File: src/rtl/tnn_accum_classifier.sv
// Purpose: accumulates N_IN unsigned operands per beat over a frame, saturating, then thresholds the sum into a class bit.
// Latency: result valid one cycle after the closing beat (in_last or beat MAX_BEATS) is accepted.
// Backpressure: in_ready low while a result waits; the result holds until out_ready; optional TNN_APPROX_LSB_EN zeroes operand bit 0.
module tnn_accum_classifier #(
  parameter int N_IN      = 7,
  parameter int W_IN      = 2,
  parameter int ACC_W     = 12,
  parameter int MAX_BEATS = 4
) (
  input  logic                   clk,
  input  logic                   rst_n,
  input  logic                   in_valid,
  output logic                   in_ready,
  input  logic [N_IN*W_IN-1:0]   in_data,
  input  logic                   in_last,
  input  logic [ACC_W-1:0]       thresh,
  output logic                   out_valid,
  input  logic                   out_ready,
  output logic                   out_class,
  output logic [ACC_W-1:0]       out_sum,
  output logic                   out_trunc
);

  // Beat sum width holds N_IN * (2^W_IN - 1) without truncation.
  localparam int SUM_W = W_IN + $clog2(N_IN) + 1;
  // One extra bit over the wider operand so the saturation test sees the carry.
  localparam int EXT_W = ((ACC_W > SUM_W) ? ACC_W : SUM_W) + 1;
  localparam logic [ACC_W-1:0] ACC_MAX  = '1;
  localparam logic [7:0]       BEAT_LIM = 8'(MAX_BEATS);

  typedef enum logic [1:0] {IDLE, ACCUM, RESULT} state_t;

  state_t             state_q, state_d;
  logic [ACC_W-1:0]   acc_q, acc_d;
  logic [ACC_W-1:0]   thr_q, thr_d;
  logic [7:0]         cnt_q, cnt_d;
  logic               trunc_q, trunc_d;

  logic [SUM_W-1:0]   beat_sum;
  logic [W_IN-1:0]    op;
  logic [ACC_W-1:0]   acc_base;
  logic [EXT_W-1:0]   acc_ext;
  logic [7:0]         cnt_nxt;
  logic               beat_acc;
  logic               res_acc;
  logic               lim_hit;

  // Adder tree: full-width unsigned sum of every operand in the beat.
  always_comb begin
    beat_sum = '0;
    op       = '0;
    for (int k = 0; k < N_IN; k++) begin
      op = in_data[k*W_IN +: W_IN];
`ifdef TNN_APPROX_LSB_EN
      op[0] = 1'b0;
`endif
      beat_sum = beat_sum + SUM_W'(op);
    end
  end

  // Handshakes and result outputs; in_ready is held low while reset is asserted.
  always_comb begin
    in_ready  = rst_n && (state_q != RESULT);
    out_valid = (state_q == RESULT);
    beat_acc  = in_valid && in_ready;
    res_acc   = out_valid && out_ready;
    out_sum   = acc_q;
    out_class = out_valid && (acc_q >= thr_q);
    out_trunc = trunc_q;
  end

  // Next-state: a first beat restarts the frame, later beats add with saturation.
  always_comb begin
    state_d  = state_q;
    acc_d    = acc_q;
    thr_d    = thr_q;
    cnt_d    = cnt_q;
    trunc_d  = trunc_q;
    acc_base = (state_q == IDLE) ? '0 : acc_q;
    acc_ext  = EXT_W'(acc_base) + EXT_W'(beat_sum);
    cnt_nxt  = (state_q == IDLE) ? 8'd1 : cnt_q + 8'd1;
    lim_hit  = (cnt_nxt == BEAT_LIM);

    if (beat_acc) begin
      acc_d = (acc_ext > EXT_W'(ACC_MAX)) ? ACC_MAX : acc_ext[ACC_W-1:0];
      cnt_d = cnt_nxt;
      if (state_q == IDLE) begin
        thr_d = thresh;
      end
      if (in_last || lim_hit) begin
        state_d = RESULT;
        trunc_d = !in_last && lim_hit;
      end else begin
        state_d = ACCUM;
      end
    end

    if (res_acc) begin
      state_d = IDLE;
      acc_d   = '0;
      cnt_d   = '0;
      trunc_d = 1'b0;
    end
  end

  // State register with synchronous active-low reset discarding any frame in flight.
  always_ff @(posedge clk) begin
    if (!rst_n) begin
      state_q <= IDLE;
      acc_q   <= '0;
      thr_q   <= '0;
      cnt_q   <= '0;
      trunc_q <= 1'b0;
    end else begin
      state_q <= state_d;
      acc_q   <= acc_d;
      thr_q   <= thr_d;
      cnt_q   <= cnt_d;
      trunc_q <= trunc_d;
    end
  end

endmodule

File: config.mk
export PLATFORM = ihp-sg13g2
export DESIGN_NAME = tnn_accum_classifier
export DESIGN_NICKNAME = d
export VERILOG_FILES = /design/src/rtl/tnn_accum_classifier.sv
export SDC_FILE = /design/constraint.sdc
export NUM_CORES = 1
export LEC_CHECK = 0
export ABC_AREA = 1
export BUFFER_PORTS_ARGS = -buffer_cell sg13g2_buf_2
export CAP_MARGIN = 20
export CORE_MARGIN = 35
export CORE_UTILIZATION = 50
export DETAILED_ROUTE_END_ITERATION = 8
export PLACE_DENSITY = 0.7
export SLEW_MARGIN = 15
export SYNTH_ARGS = -nofsm -noshare
export SYNTH_HDL_FRONTEND = slang
export SYNTH_SLANG_ARGS = --single-unit
File: constraint.sdc
create_clock -name clk -period 3.16 [get_ports clk]
set_input_delay 0.474 -clock clk [delete_from_list [all_inputs] [get_ports clk]]
set_output_delay 0.474 -clock clk [all_outputs]
set_load 0.02 [all_outputs]
After elaboration in Yosys (flattened, before gate mapping)
Index checks and enable logic that the tools add are counted.
- register bits: 35
- input bits: 31
- output and inout bits: 16
- $add $sub $neg: 8
- $lt $le $gt $ge: 2
- equality and inequality tests: 3
- mux-type cells: 4
- bitwise operators: 1
- reductions and logical operators: 11
- operators with widths (cell ; number):
    12-bit two-way mux ; 2
    12-bit by 6-bit adder with 13-bit output ; 1
    13-bit by 12-bit greater-than comparator with 1-bit output (second input constant) ; 1
    6-bit by 2-bit adder with 6-bit output ; 2
    12-bit >= comparator ; 1
    8-bit by 1-bit adder with 8-bit output (second input constant) ; 1
    8-bit by 3-bit == test with 1-bit output (second input constant) ; 1
    8-bit two-way mux ; 1
    5-bit by 2-bit adder with 6-bit output ; 1
    4-bit by 2-bit adder with 5-bit output ; 1
    1-bit logical AND ; 5
    3-bit by 2-bit adder with 4-bit output ; 1
    2-bit AND reduction ; 2
    2-bit by 2-bit adder with 3-bit output ; 1
    2-bit == test (second input constant) ; 1
    2-bit logical NOT ; 1
    2-bit two-way mux ; 1
    2-bit inequality test (second input constant) ; 1
    2-bit OR reduction ; 1
    1-bit logical NOT ; 1
    1-bit logical OR ; 1
    1-bit inverter ; 1

Depth between registers and ports, before layout
Gate-level depths: netlist of run 1.
- depth after elaboration: 9
- gate-level depth with buffers: 29
- mapped depth without buffers: 29

Least setup slack after synthesis of run 1
OpenSTA, ideal clock, no wires.
- kind: in2reg
- start point: input port in_data[3]
- end point: register acc_q[8] (netlist: out_sum[8])
- arrival: 2371 ps
- data required time: 3038 ps
- slack: 667 ps
- cell stages on the path: 25
- path buffers: 1
- path through: inv_1 nand2_1 nand3_1 nand3_1 nand2_2 nor2_2 nor2_2 xor2_1 xnor2_1 nand2_2 nand2_2 xnor2_1 nand2_2 nand2_2 nand2_2 nand2_2 nand2_2 nand2_2 nand2_2 nand2_2 nand3_1 nor3_2 nand3_1 buf_4 a21oi_2
- word-level cells in the longest chain between the ends: 9
- RTL lines (what ; RTL line ; source):
    start: declaration ; 14 ; input logic [N_IN*W_IN-1:0] in_data,
    2-bit by 2-bit adder with 3-bit output * ; 57 ; beat_sum = beat_sum + SUM_W'(op);
    3-bit by 2-bit adder with 4-bit output * ; 57 ;
    4-bit by 2-bit adder with 5-bit output * ; 57 ;
    5-bit by 2-bit adder with 6-bit output * ; 57 ;
    6-bit by 2-bit adder with 6-bit output * (2 in series) ; 57 ;
    12-bit by 6-bit adder with 13-bit output * ; 80 ; acc_ext = EXT_W'(acc_base) + EXT_W'(beat_sum);
    13-bit by 12-bit greater-than comparator with 1-bit output ; 85 ; acc_d = (acc_ext > EXT_W'(ACC_MAX)) ? ACC_MAX : acc_ext[ACC_W-1:0];
    12-bit two-way mux * ; 85 ;
    end signal: assignment ; 110 ; acc_q <= '0;
    end signal: assignment ; 116 ; acc_q <= acc_d;
    end: declaration ; 34 ; logic [ACC_W-1:0] acc_q, acc_d;
Every way passes the cells marked *; elsewhere a longest branch is shown, timed or not.
A chain may end at the register's enable or synchronous reset.

Worst setup path in the final report of run 1
- start point: input port in_data[3]
- end point: register acc_q[9] (netlist: out_sum[9])
The elaborated chain is that of the path after synthesis.

==> out/results.ini, run 1 <==
[synthesis]
ys_seq_elements = 35
yosys-top-cells-area = dfrbpq_1, a21oi_1, o21ai_1, nand2_1, inv_1
synthSimpleGateAreaFrac_pct = 26.58
synth_top_cell_area_share_pct = 37.27
netlist_area_um2 = 4601
synth_xor_area_share_pct = 5.679
synth_cells = 364
yosys_warnings = 1
synth_compound_area_share_pct = 22.20
syn_area_per_cell_um2 = 12.64
synth_area_leader_cell = dfrbpq_1
yosysSeqAreaShare_pct = 37.27
synth_comb_area_leader = simple AND/OR/NAND/NOR gates
synthDistinctLibCells = 28
synth_mux_area_share_pct = 0

[layout]
layout.cells.non_filler = 464
nNetsFinal = 492
syn2layout_area_growth_pct = 18.77
drive_gt1_share_pct = 18.32
regArea_um2 = 1715
multi_input_area_um2 = 2511
final_common_cell = inv_1
num-fill-cells = 496
insertedDiodeCount = 0
final_core_utilization_pct = 63.07
mostFrequentLayoutCells = inv_1, nand2_1, buf_2, a21oi_1, o21ai_1

[power]
internal-power_mw = 0.8412
p_per_area_nw_per_um2 = 203.3
p_seq_share_pct = 58.4
comb_power_share_pct = 22.1
max-vdd-ir-drop_mv = 2.231
p_leak_nw = 220.4
swShare_pct = 24.27
power.share.clock_pct = 19.6
power_switching_mw = 0.2697

[worst_setup_path]
cp-startpoint = in_data[3]
crit_top_cell = nand2_2
critical_path_peak_fanout = 6
slowest_stage = buf_1
arrival_ps = 2960
cp_data_required_time_ps = 3270
crit_type = in2reg
r2r_start = state_q[1]
critical_path.max_stage_delay_ps = 210
startpoint_type = primary input
end_kind = flip-flop

[sta]
fin_crit_ps = 2858
clock.fmax_mhz = 349.9
drv_fanout = 0
maxSlewViolCount = 0
rsz0062_at_grt = no
hold_violations = 0
period_share_pct = 90.45
tns_ps = 0
clock_skew_ps = 5.593
tightest_slew_ps = 194.5
setup_viol = 0
max-slew-margin-rel_pct = 92.24
worst_slack_ps = 301.8

[routing]
via_count = 2371
drtAntennaViolNets = 0
wl_metal4_um = 128
wl_metal3_um = 4010
metal2Wirelength_um = 5185
wire_per_inst_um = 20.10
first_iter_violations = 98
vias_per_cell = 5.110
drc = 0
dr.max_layer_used = Metal4
firstDrtPassIters = 4
wirelength_um = 9325

[placement]
gp_congestion = 0.5092
place_ws_ps = 88.93
port_buffers = 46
placedCellCount = 450
dp_hpwl_um = 7815

[clocking]
clk_latency_ps = 230
h-tree-depth = 3
cts_buffers = 9
clock_sinks = 35
cts_root_buf = buf_4
cts_tree = built
cts.hold.buffers_added = 0
cts_buffer_depth = 2
cts.clk_slew.worst_paths_ps = 40

[flow_run]
max-cap-violations = 0

[global_routing]
grt_pass1_wl_um = 14910
grt_pass1_vias = 2407
antenna_found_initial = 0
grt_max_degree = 9
gr-total-overflow = 0
track_usage_pct = 4.649

[die]
nWellTaps = 0
floorplan.initialDensity_pct = 53.10
die_w_um = 165.9
pin_count = 47
die_h_um = 165.9
die_area_um2 = 27530
row_count = 24
core-area_um2 = 8666

[status]
status = finished, final reports clean

[hold_path]
hold_start = thr_q[0]
hold_class = reg2reg

==> path summary, 6_finish.rpt <==
kind | endpoint | slack [ps] | cells past startpoint
setup / recovery | out_sum[9] | 300 | 27
hold / removal | thr_q[0] | 300 | 2
setup reg to reg | out_sum[9] | 580 | 22
hold reg to reg | thr_q[0] | 300 | 2
==> critical path: cells and delay by family <==
| family | cells | cell delay, ps |
|---|---|---|
| AOI/OAI and AO/OA | 1 | 100 |
| buffers and inverters | 2 | 280 |
| and+or+nand+nor | 24 | 2090 |
==> cells in the mapped netlist <==
master / number
nand2_2: 13
inv_4: 1
nor4_1: 1
a22oi_1: 7
nor2b_1: 7
nand3_1: 28
o21ai_1: 40
nand3b_1: 1
a21oi_2: 11
nand2b_1: 7
inv_1: 52
a21oi_1: 42
buf_1: 9
nand4_1: 2
a221oi_1: 2
buf_4: 1
dfrbpq_1: 35
xor2_1: 5
nor2_2: 3
tiehi: 1
nand2_1: 46
and2_1: 2
nor3_2: 1
nor2_1: 25
xnor2_1: 13
a21o_1: 1
or2_1: 6
nor3_1: 2
==> final cells by class <==
type | instances | area share, %
Sequential cell | 35 | 31.37
Tie cell | 35 | 4.648
Clock inverter | 5 | 0.4980
Timing Repair Buffer | 62 | 9.761
Multi-Input combinational cell | 265 | 45.95
Clock buffer | 9 | 2.390
Inverter | 53 | 5.378
==> power by group through the flow <==
stage                     clock network (mW)  logic [mW]  registers, mW
after global placement                     0       0.240          0.655
after detailed placement                   0       0.245          0.656
after CTS                              0.223       0.246          0.649
final                                  0.218       0.245          0.648
after global routing                   0.243       0.277          0.651
after floorplan                            0       0.178          0.657
==> logic make-up (layout without fill, tap and decap cells) <==
family / count (synthesis) / after routing
compound gates: 103 / 103
xor+xnor: 18 / 18
buf+inv: 63 / 129
flops: 35 / 35
other cells: 1 / 35
simple gates: 144 / 144
==> what timing repair did <==
item | 4_1_cts | 5_1_grt
resized for setup | 0 | 1
setup buffers | 0 | 0
setup endpoints to repair | 0 | 5
==> state kept, by name (all words and copies together) (netlist names) <==
signal	count
out_sum	12
thr_q	12
cnt_q	8
state_q	2
out_trunc	1
==> metal layers <==
layer,global-route usage (%),up-vias
Metal3,7.877,30
Metal5,0,-
Metal2,11.03,956
Metal1,-,1385
Metal4,0,0
==> per-stage QoR <==
| step | total power, mW | area (um^2) | hold WS, ps |
|---|---|---|---|
| floorplan | 0.8350 | 4848 | 266.7 |
| global placement | 0.8953 | 5302 | 293.3 |
| detailed placement | 0.9005 | 5302 | 294.0 |
| CTS | 1.118 | 5460 | 308.0 |
| global route | 1.170 | 5465 | 321.2 |
| finish | 1.111 | 5465 | 301.0 |
(Power assumes the default switching activity.)
==> run 2, diff against run 1 <==
Settings changed: CORE_MARGIN 35 to unset, PLACE_DENSITY 0.7 to 0.72.
==> out/results.ini, run 2 (synthesized netlist as in run 1, its figures left out) <==
[worst_setup_path]
r2r_start = state_q[0]
critical_path_peak_fanout = 8  ; +2
worst_r2r_path_depth = 22  ; unchanged
cp_data_required_time_ps = 3260  ; about the same
startpoint_type = primary input
arrival_ps = 2950  ; about the same
worst-r2r-setup-slack_ps = 600  ; +20 ps
r2r-end = out_sum[2]
end_kind = flip-flop
crit_type = in2reg

[layout]
insertedDiodeCount = 0  ; unchanged
final_core_utilization_pct = 60.34  ; -2.7 points
syn2layout_area_growth_pct = 18.38
drive_gt1_share_pct = 18.40  ; +0.079 points
nNetsFinal = 490  ; -0.41%
mostFrequentLayoutCells = inv_1, buf_2, nand2_1, a21oi_1, o21ai_1
final_common_cell = inv_1

[routing]
drc = 0  ; unchanged
firstDrtPassIters = 4  ; unchanged
first_iter_violations = 110  ; +12%
wl_metal3_um = 3421  ; -15%
wire_per_inst_um = 18.00  ; -10%
wirelength_um = 8317  ; -11%
drtAntennaViolNets = 0  ; unchanged
dr.max_layer_used = Metal4
wl_metal4_um = 47  ; -63%
metal2Wirelength_um = 4849  ; -6.5%
vias_per_cell = 5.162  ; +1.0%
via_count = 2385  ; +0.59%

[die]
die_h_um = 130.9  ; -21%
row_count = 25  ; +4.2%
pin_count = 47  ; unchanged
die_w_um = 130.9  ; -21%
nWellTaps = 0  ; unchanged
die_area_um2 = 17140  ; -38%
floorplan.initialDensity_pct = 50.97  ; -2.1 points
core-area_um2 = 9027  ; +4.2%

[global_routing]
track_usage_pct = 6.790  ; +2.1 points
grt_pass1_wl_um = 13340  ; -11%
gr-total-overflow = 0  ; unchanged
grt_pass1_vias = 2405  ; -0.083%
grt_max_degree = 9  ; unchanged
antenna_found_initial = 0  ; unchanged

[clocking]
cts.clk_slew.worst_paths_ps = 40  ; about the same
cts_setup_buffers = 0  ; unchanged
clk_latency_ps = 230  ; about the same
cts_buffers = 9  ; unchanged
clock_sinks = 35  ; unchanged
cts_root_buf = buf_4
ctsResizeCount = 0  ; unchanged
cts_tree = built
cts.hold.buffers_added = 0  ; unchanged
cts_buffer_depth = 2  ; unchanged
h-tree-depth = 3  ; unchanged

[sta]
clock.fmax_mhz = 351.7  ; +0.52%
setup_viol = 0  ; unchanged
clock_skew_ps = 4.270  ; -1.323 ps
tightest_slew_ps = 217.9  ; +23.41 ps
tns_ps = 0  ; unchanged
rsz0062_at_grt = no
maxSlewViolCount = 0  ; unchanged
drv_fanout = 0  ; unchanged
hold_violations = 0  ; unchanged
period_share_pct = 89.98  ; -0.47 points
max-slew-margin-rel_pct = 91.31  ; -0.93 points
fin_crit_ps = 2843  ; -14.90 ps

[placement]
port_buffers = 46  ; unchanged
gp_congestion = 0.4879  ; -4.2%
dp_hpwl_um = 6891  ; -12%

[power]
p_per_area_nw_per_um2 = 202.9  ; -0.18%
power_switching_mw = 0.2643  ; -2.0%
comb_power_share_pct = 22.0  ; about the same
internal-power_mw = 0.8409  ; about the same
max-vdd-ir-drop_mv = 2.733  ; +22%
p_seq_share_pct = 58.7  ; +0.3 points
p_leak_nw = 244.7  ; +11%
power.share.clock_pct = 19.3  ; -0.3 points
swShare_pct = 23.91  ; -0.36 points

[hold_path]
hold_depth = 2  ; unchanged
hold_end = thr_q[0]
hold_class = reg2reg
hold_start = thr_q[0]

[status]
status = finished, final reports clean

[flow_run]
max-cap-violations = 0  ; unchanged

run 2: changes by cell type in the layout (fill, tap and decap cells not counted):
cell	delta
a21oi_1	+1
a21oi_2	-1
buf_1	-3
buf_2	+1
run 2: how the worst max path moves through the flow:
stage / start / cells past startpoint / slack, ps / end
final: in_data[3] / 27 / 320 / out_sum[2]
after global routing: in_data[2] / 28 / 50 / out_sum[2]
after CTS: in_data[3] / 27 / 340 / out_sum[1]
after detailed placement: in_data[3] / 27 / 110 / out_sum[1]
after global placement: in_data[3] / 26 / 240 / out_sum[1]
after floorplan: in_data[3] / 25 / 670 / out_sum[8]
run 2: final cells by class:
| class | count | area (um^2) |
|---|---|---|
| Inverter | 53 | 293.9 |
| Clock inverter | 5 | 27.22 |
| Timing Repair Buffer | 60 | 520.7 |
| Multi-Input combinational cell | 265 | 2506 |
| Clock buffer | 9 | 130.6 |
| Fill cell | 522 | 3580 |
| Tie cell | 35 | 254.0 |
| Sequential cell | 35 | 1715 |
run 2: through the flow:
step | std cells | hold slack [ps] | total power [mW] | setup WS (ps) | area, um^2
after global routing | 462 | 322.6 | 1.161 | 50.76 | 5447
after floorplan | 398 | 266.7 | 0.8350 | 667.1 | 4848
final | 462 | 302.0 | 1.105 | 316.7 | 5447
after detailed placement | 448 | 296.3 | 0.8980 | 108.5 | 5289
after global placement | 448 | 290.9 | 0.8921 | 235.3 | 5289
after CTS | 462 | 308.2 | 1.112 | 344.4 | 5447
run 2: power by group through the flow:
| stage | Sequential (mW) | Combinational (mW) | Clock [mW] |
|---|---|---|---|
| floorplan | 0.657 | 0.178 | 0 |
| global placement | 0.655 | 0.237 | 0 |
| detailed placement | 0.656 | 0.242 | 0 |
| CTS | 0.649 | 0.243 | 0.220 |
| global route | 0.651 | 0.273 | 0.237 |
| finish | 0.649 | 0.243 | 0.214 |
run 2: critical path, cell delays in order:
cell and delay, ps:
buf_2 70, nand2_1 50, nand3_1 150, nand2_1 70, nand2b_1 110, nand2_2 60, nand2_1 80, nand3_1 90
nand3_1 130, nand2_1 70, nand2_1 80, nand3_1 50, nand2_1 90, nor2b_1 130, nand2_2 90, nand2_2 40
nand2_2 50, nand2_2 40, nand2_2 60, nand2_2 40, nand2_2 50, nand2_2 40, nand3_1 150, nor3_2 170
nand3_1 200, buf_2 210, a21oi_2 80
run 2: layer usage:
metal | vias up | global-route usage (%)
Metal5 | - | 0
Metal3 | 18 | 10.89
Metal1 | 1385 | -
Metal4 | 0 | 0
Metal2 | 982 | 17.06
==> run 3, diff against run 2 <==
Settings changed: RECOVER_POWER set to 50.
==> out/results.ini, run 3 (synthesized netlist as in run 1, its figures left out) <==
[worst_setup_path]
slowest_stage = buf_2
startpoint_type = primary input
arrival_ps = 2950  ; about the same
critical_path_peak_fanout = 8  ; unchanged
critical_path.max_stage_delay_ps = 210  ; about the same
crit_type = in2reg
crit_top_cell = nand2_2
crit_family = simple AND/OR/NAND/NOR gates
cp_data_required_time_ps = 3260  ; about the same
cp.buffers_inverters = 2  ; unchanged
end_kind = flip-flop

[sta]
period_share_pct = 90.06  ; about the same
setup_viol = 0  ; unchanged
maxSlewViolCount = 0  ; unchanged
fin_hold_ws_ps = 302.3  ; +0.2930 ps
clock.fmax_mhz = 351.4  ; about the same
rsz0062_at_grt = no
clock_skew_ps = 3.777  ; -0.4932 ps
hold_violations = 0  ; unchanged
fin_crit_ps = 2846  ; +2.757 ps
max-slew-margin-rel_pct = 91.21  ; -0.10 points
drv_fanout = 0  ; unchanged
tns_ps = 0  ; unchanged
tightest_slew_ps = 220.4  ; +2.496 ps

[power]
fin_total_pwr_mw = 1.104  ; -0.17%
p_per_area_nw_per_um2 = 203.7  ; +0.36%
p_leak_nw = 244.2  ; -0.22%
max-vdd-ir-drop_mv = 2.732  ; about the same

[die]
die_w_um = 130.9  ; unchanged
row_count = 25  ; unchanged
core-area_um2 = 9027  ; unchanged
die_area_um2 = 17140  ; unchanged
die_h_um = 130.9  ; unchanged
nWellTaps = 0  ; unchanged
pin_count = 47  ; unchanged
floorplan.initialDensity_pct = 50.97  ; unchanged

[global_routing]
grt_pass1_wl_um = 13340  ; unchanged
grt_pass1_vias = 2405  ; unchanged
antenna_found_initial = 0  ; unchanged
gr-total-overflow = 0  ; unchanged
grt_max_degree = 9  ; unchanged
track_usage_pct = 6.790  ; unchanged

[layout]
nNetsFinal = 490  ; unchanged
insertedDiodeCount = 0  ; unchanged
drive_gt1_share_pct = 14.94  ; -3.5 points
final_common_cell = inv_1
layout.cells.non_filler = 462  ; unchanged
syn2layout_area_growth_pct = 17.74
mostFrequentLayoutCells = inv_1, nand2_1, a21oi_1, o21ai_1
final_core_utilization_pct = 60.02  ; -0.32 points

[placement]
port_buffers = 46  ; unchanged
placedCellCount = 448  ; unchanged
dp_hpwl_um = 6891  ; unchanged
gp_congestion = 0.4879  ; unchanged

[routing]
wire_per_inst_um = 17.93  ; -0.41%
first_iter_violations = 94  ; -15%
via_count = 2417  ; +1.3%
vias_per_cell = 5.232  ; +1.3%
drtAntennaViolNets = 0  ; unchanged
firstDrtPassIters = 4  ; unchanged
drc = 0  ; unchanged
wirelength_um = 8283  ; -0.41%

[clocking]
clk_latency_ps = 230  ; about the same
ctsResizeCount = 0  ; unchanged
cts_setup_buffers = 0  ; unchanged
clock_sinks = 35  ; unchanged
cts_buffers = 9  ; unchanged
cts_buffer_depth = 2  ; unchanged
cts_tree = built
h-tree-depth = 3  ; unchanged
cts.hold.buffers_added = 0  ; unchanged
cts.clk_slew.worst_paths_ps = 40  ; about the same
cts_root_buf = buf_4

[hold_path]
hold_class = reg2reg

[status]
status = finished, final reports clean

[flow_run]
max-cap-violations = 0  ; unchanged

## run 3: cell type report
type / count / area (um^2)
Fill cell: 527 / 3609
Inverter: 53 / 293.9
Clock inverter: 5 / 27.22
Sequential cell: 35 / 1715
Clock buffer: 9 / 130.6
Multi-Input combinational cell: 265 / 2506
Timing Repair Buffer: 60 / 491.7
Tie cell: 35 / 254.0
## run 3: per-stage QoR
step	worst slack (ps)	area [um^2]
2_1_floorplan	667.1	4848
3_3_place_gp	235.3	5289
3_5_place_dp	108.5	5289
4_1_cts	344.4	5447
5_1_grt	50.76	5418
6_report	314.0	5418
## run 3: worst paths after layout
kind                    from    endpoint  slack [ps]  cells after the start
setup / recovery  in_data[3]  out_sum[1]         310                     27
hold / removal      thr_q[0]    thr_q[0]         300                      2
setup reg to reg  state_q[0]  out_sum[1]         610                     22
hold reg to reg     thr_q[0]    thr_q[0]         300                      2
## run 3: worst min-delay path, stage by stage (launching register included)
cell	delay, ps
dfrbpq_1	190
inv_1	30
a21oi_1	50
## run 3: power breakdown
part           switching (mW)  total (mW)  internal, mW
logic                   0.145       0.240        0.0952
clock network           0.105       0.215         0.109
registers              0.0143       0.649         0.634
## run 3: routing by layer
| layer | vias up | GRT usage (%) | routed length [um] |
|---|---|---|---|
| Metal1 | 1383 | - | - |
| Metal2 | 1010 | 17.06 | 4719 |
| Metal3 | 24 | 10.89 | 3442 |
| Metal4 | 0 | 0 | 121 |
| Metal5 | - | 0 | 0 |
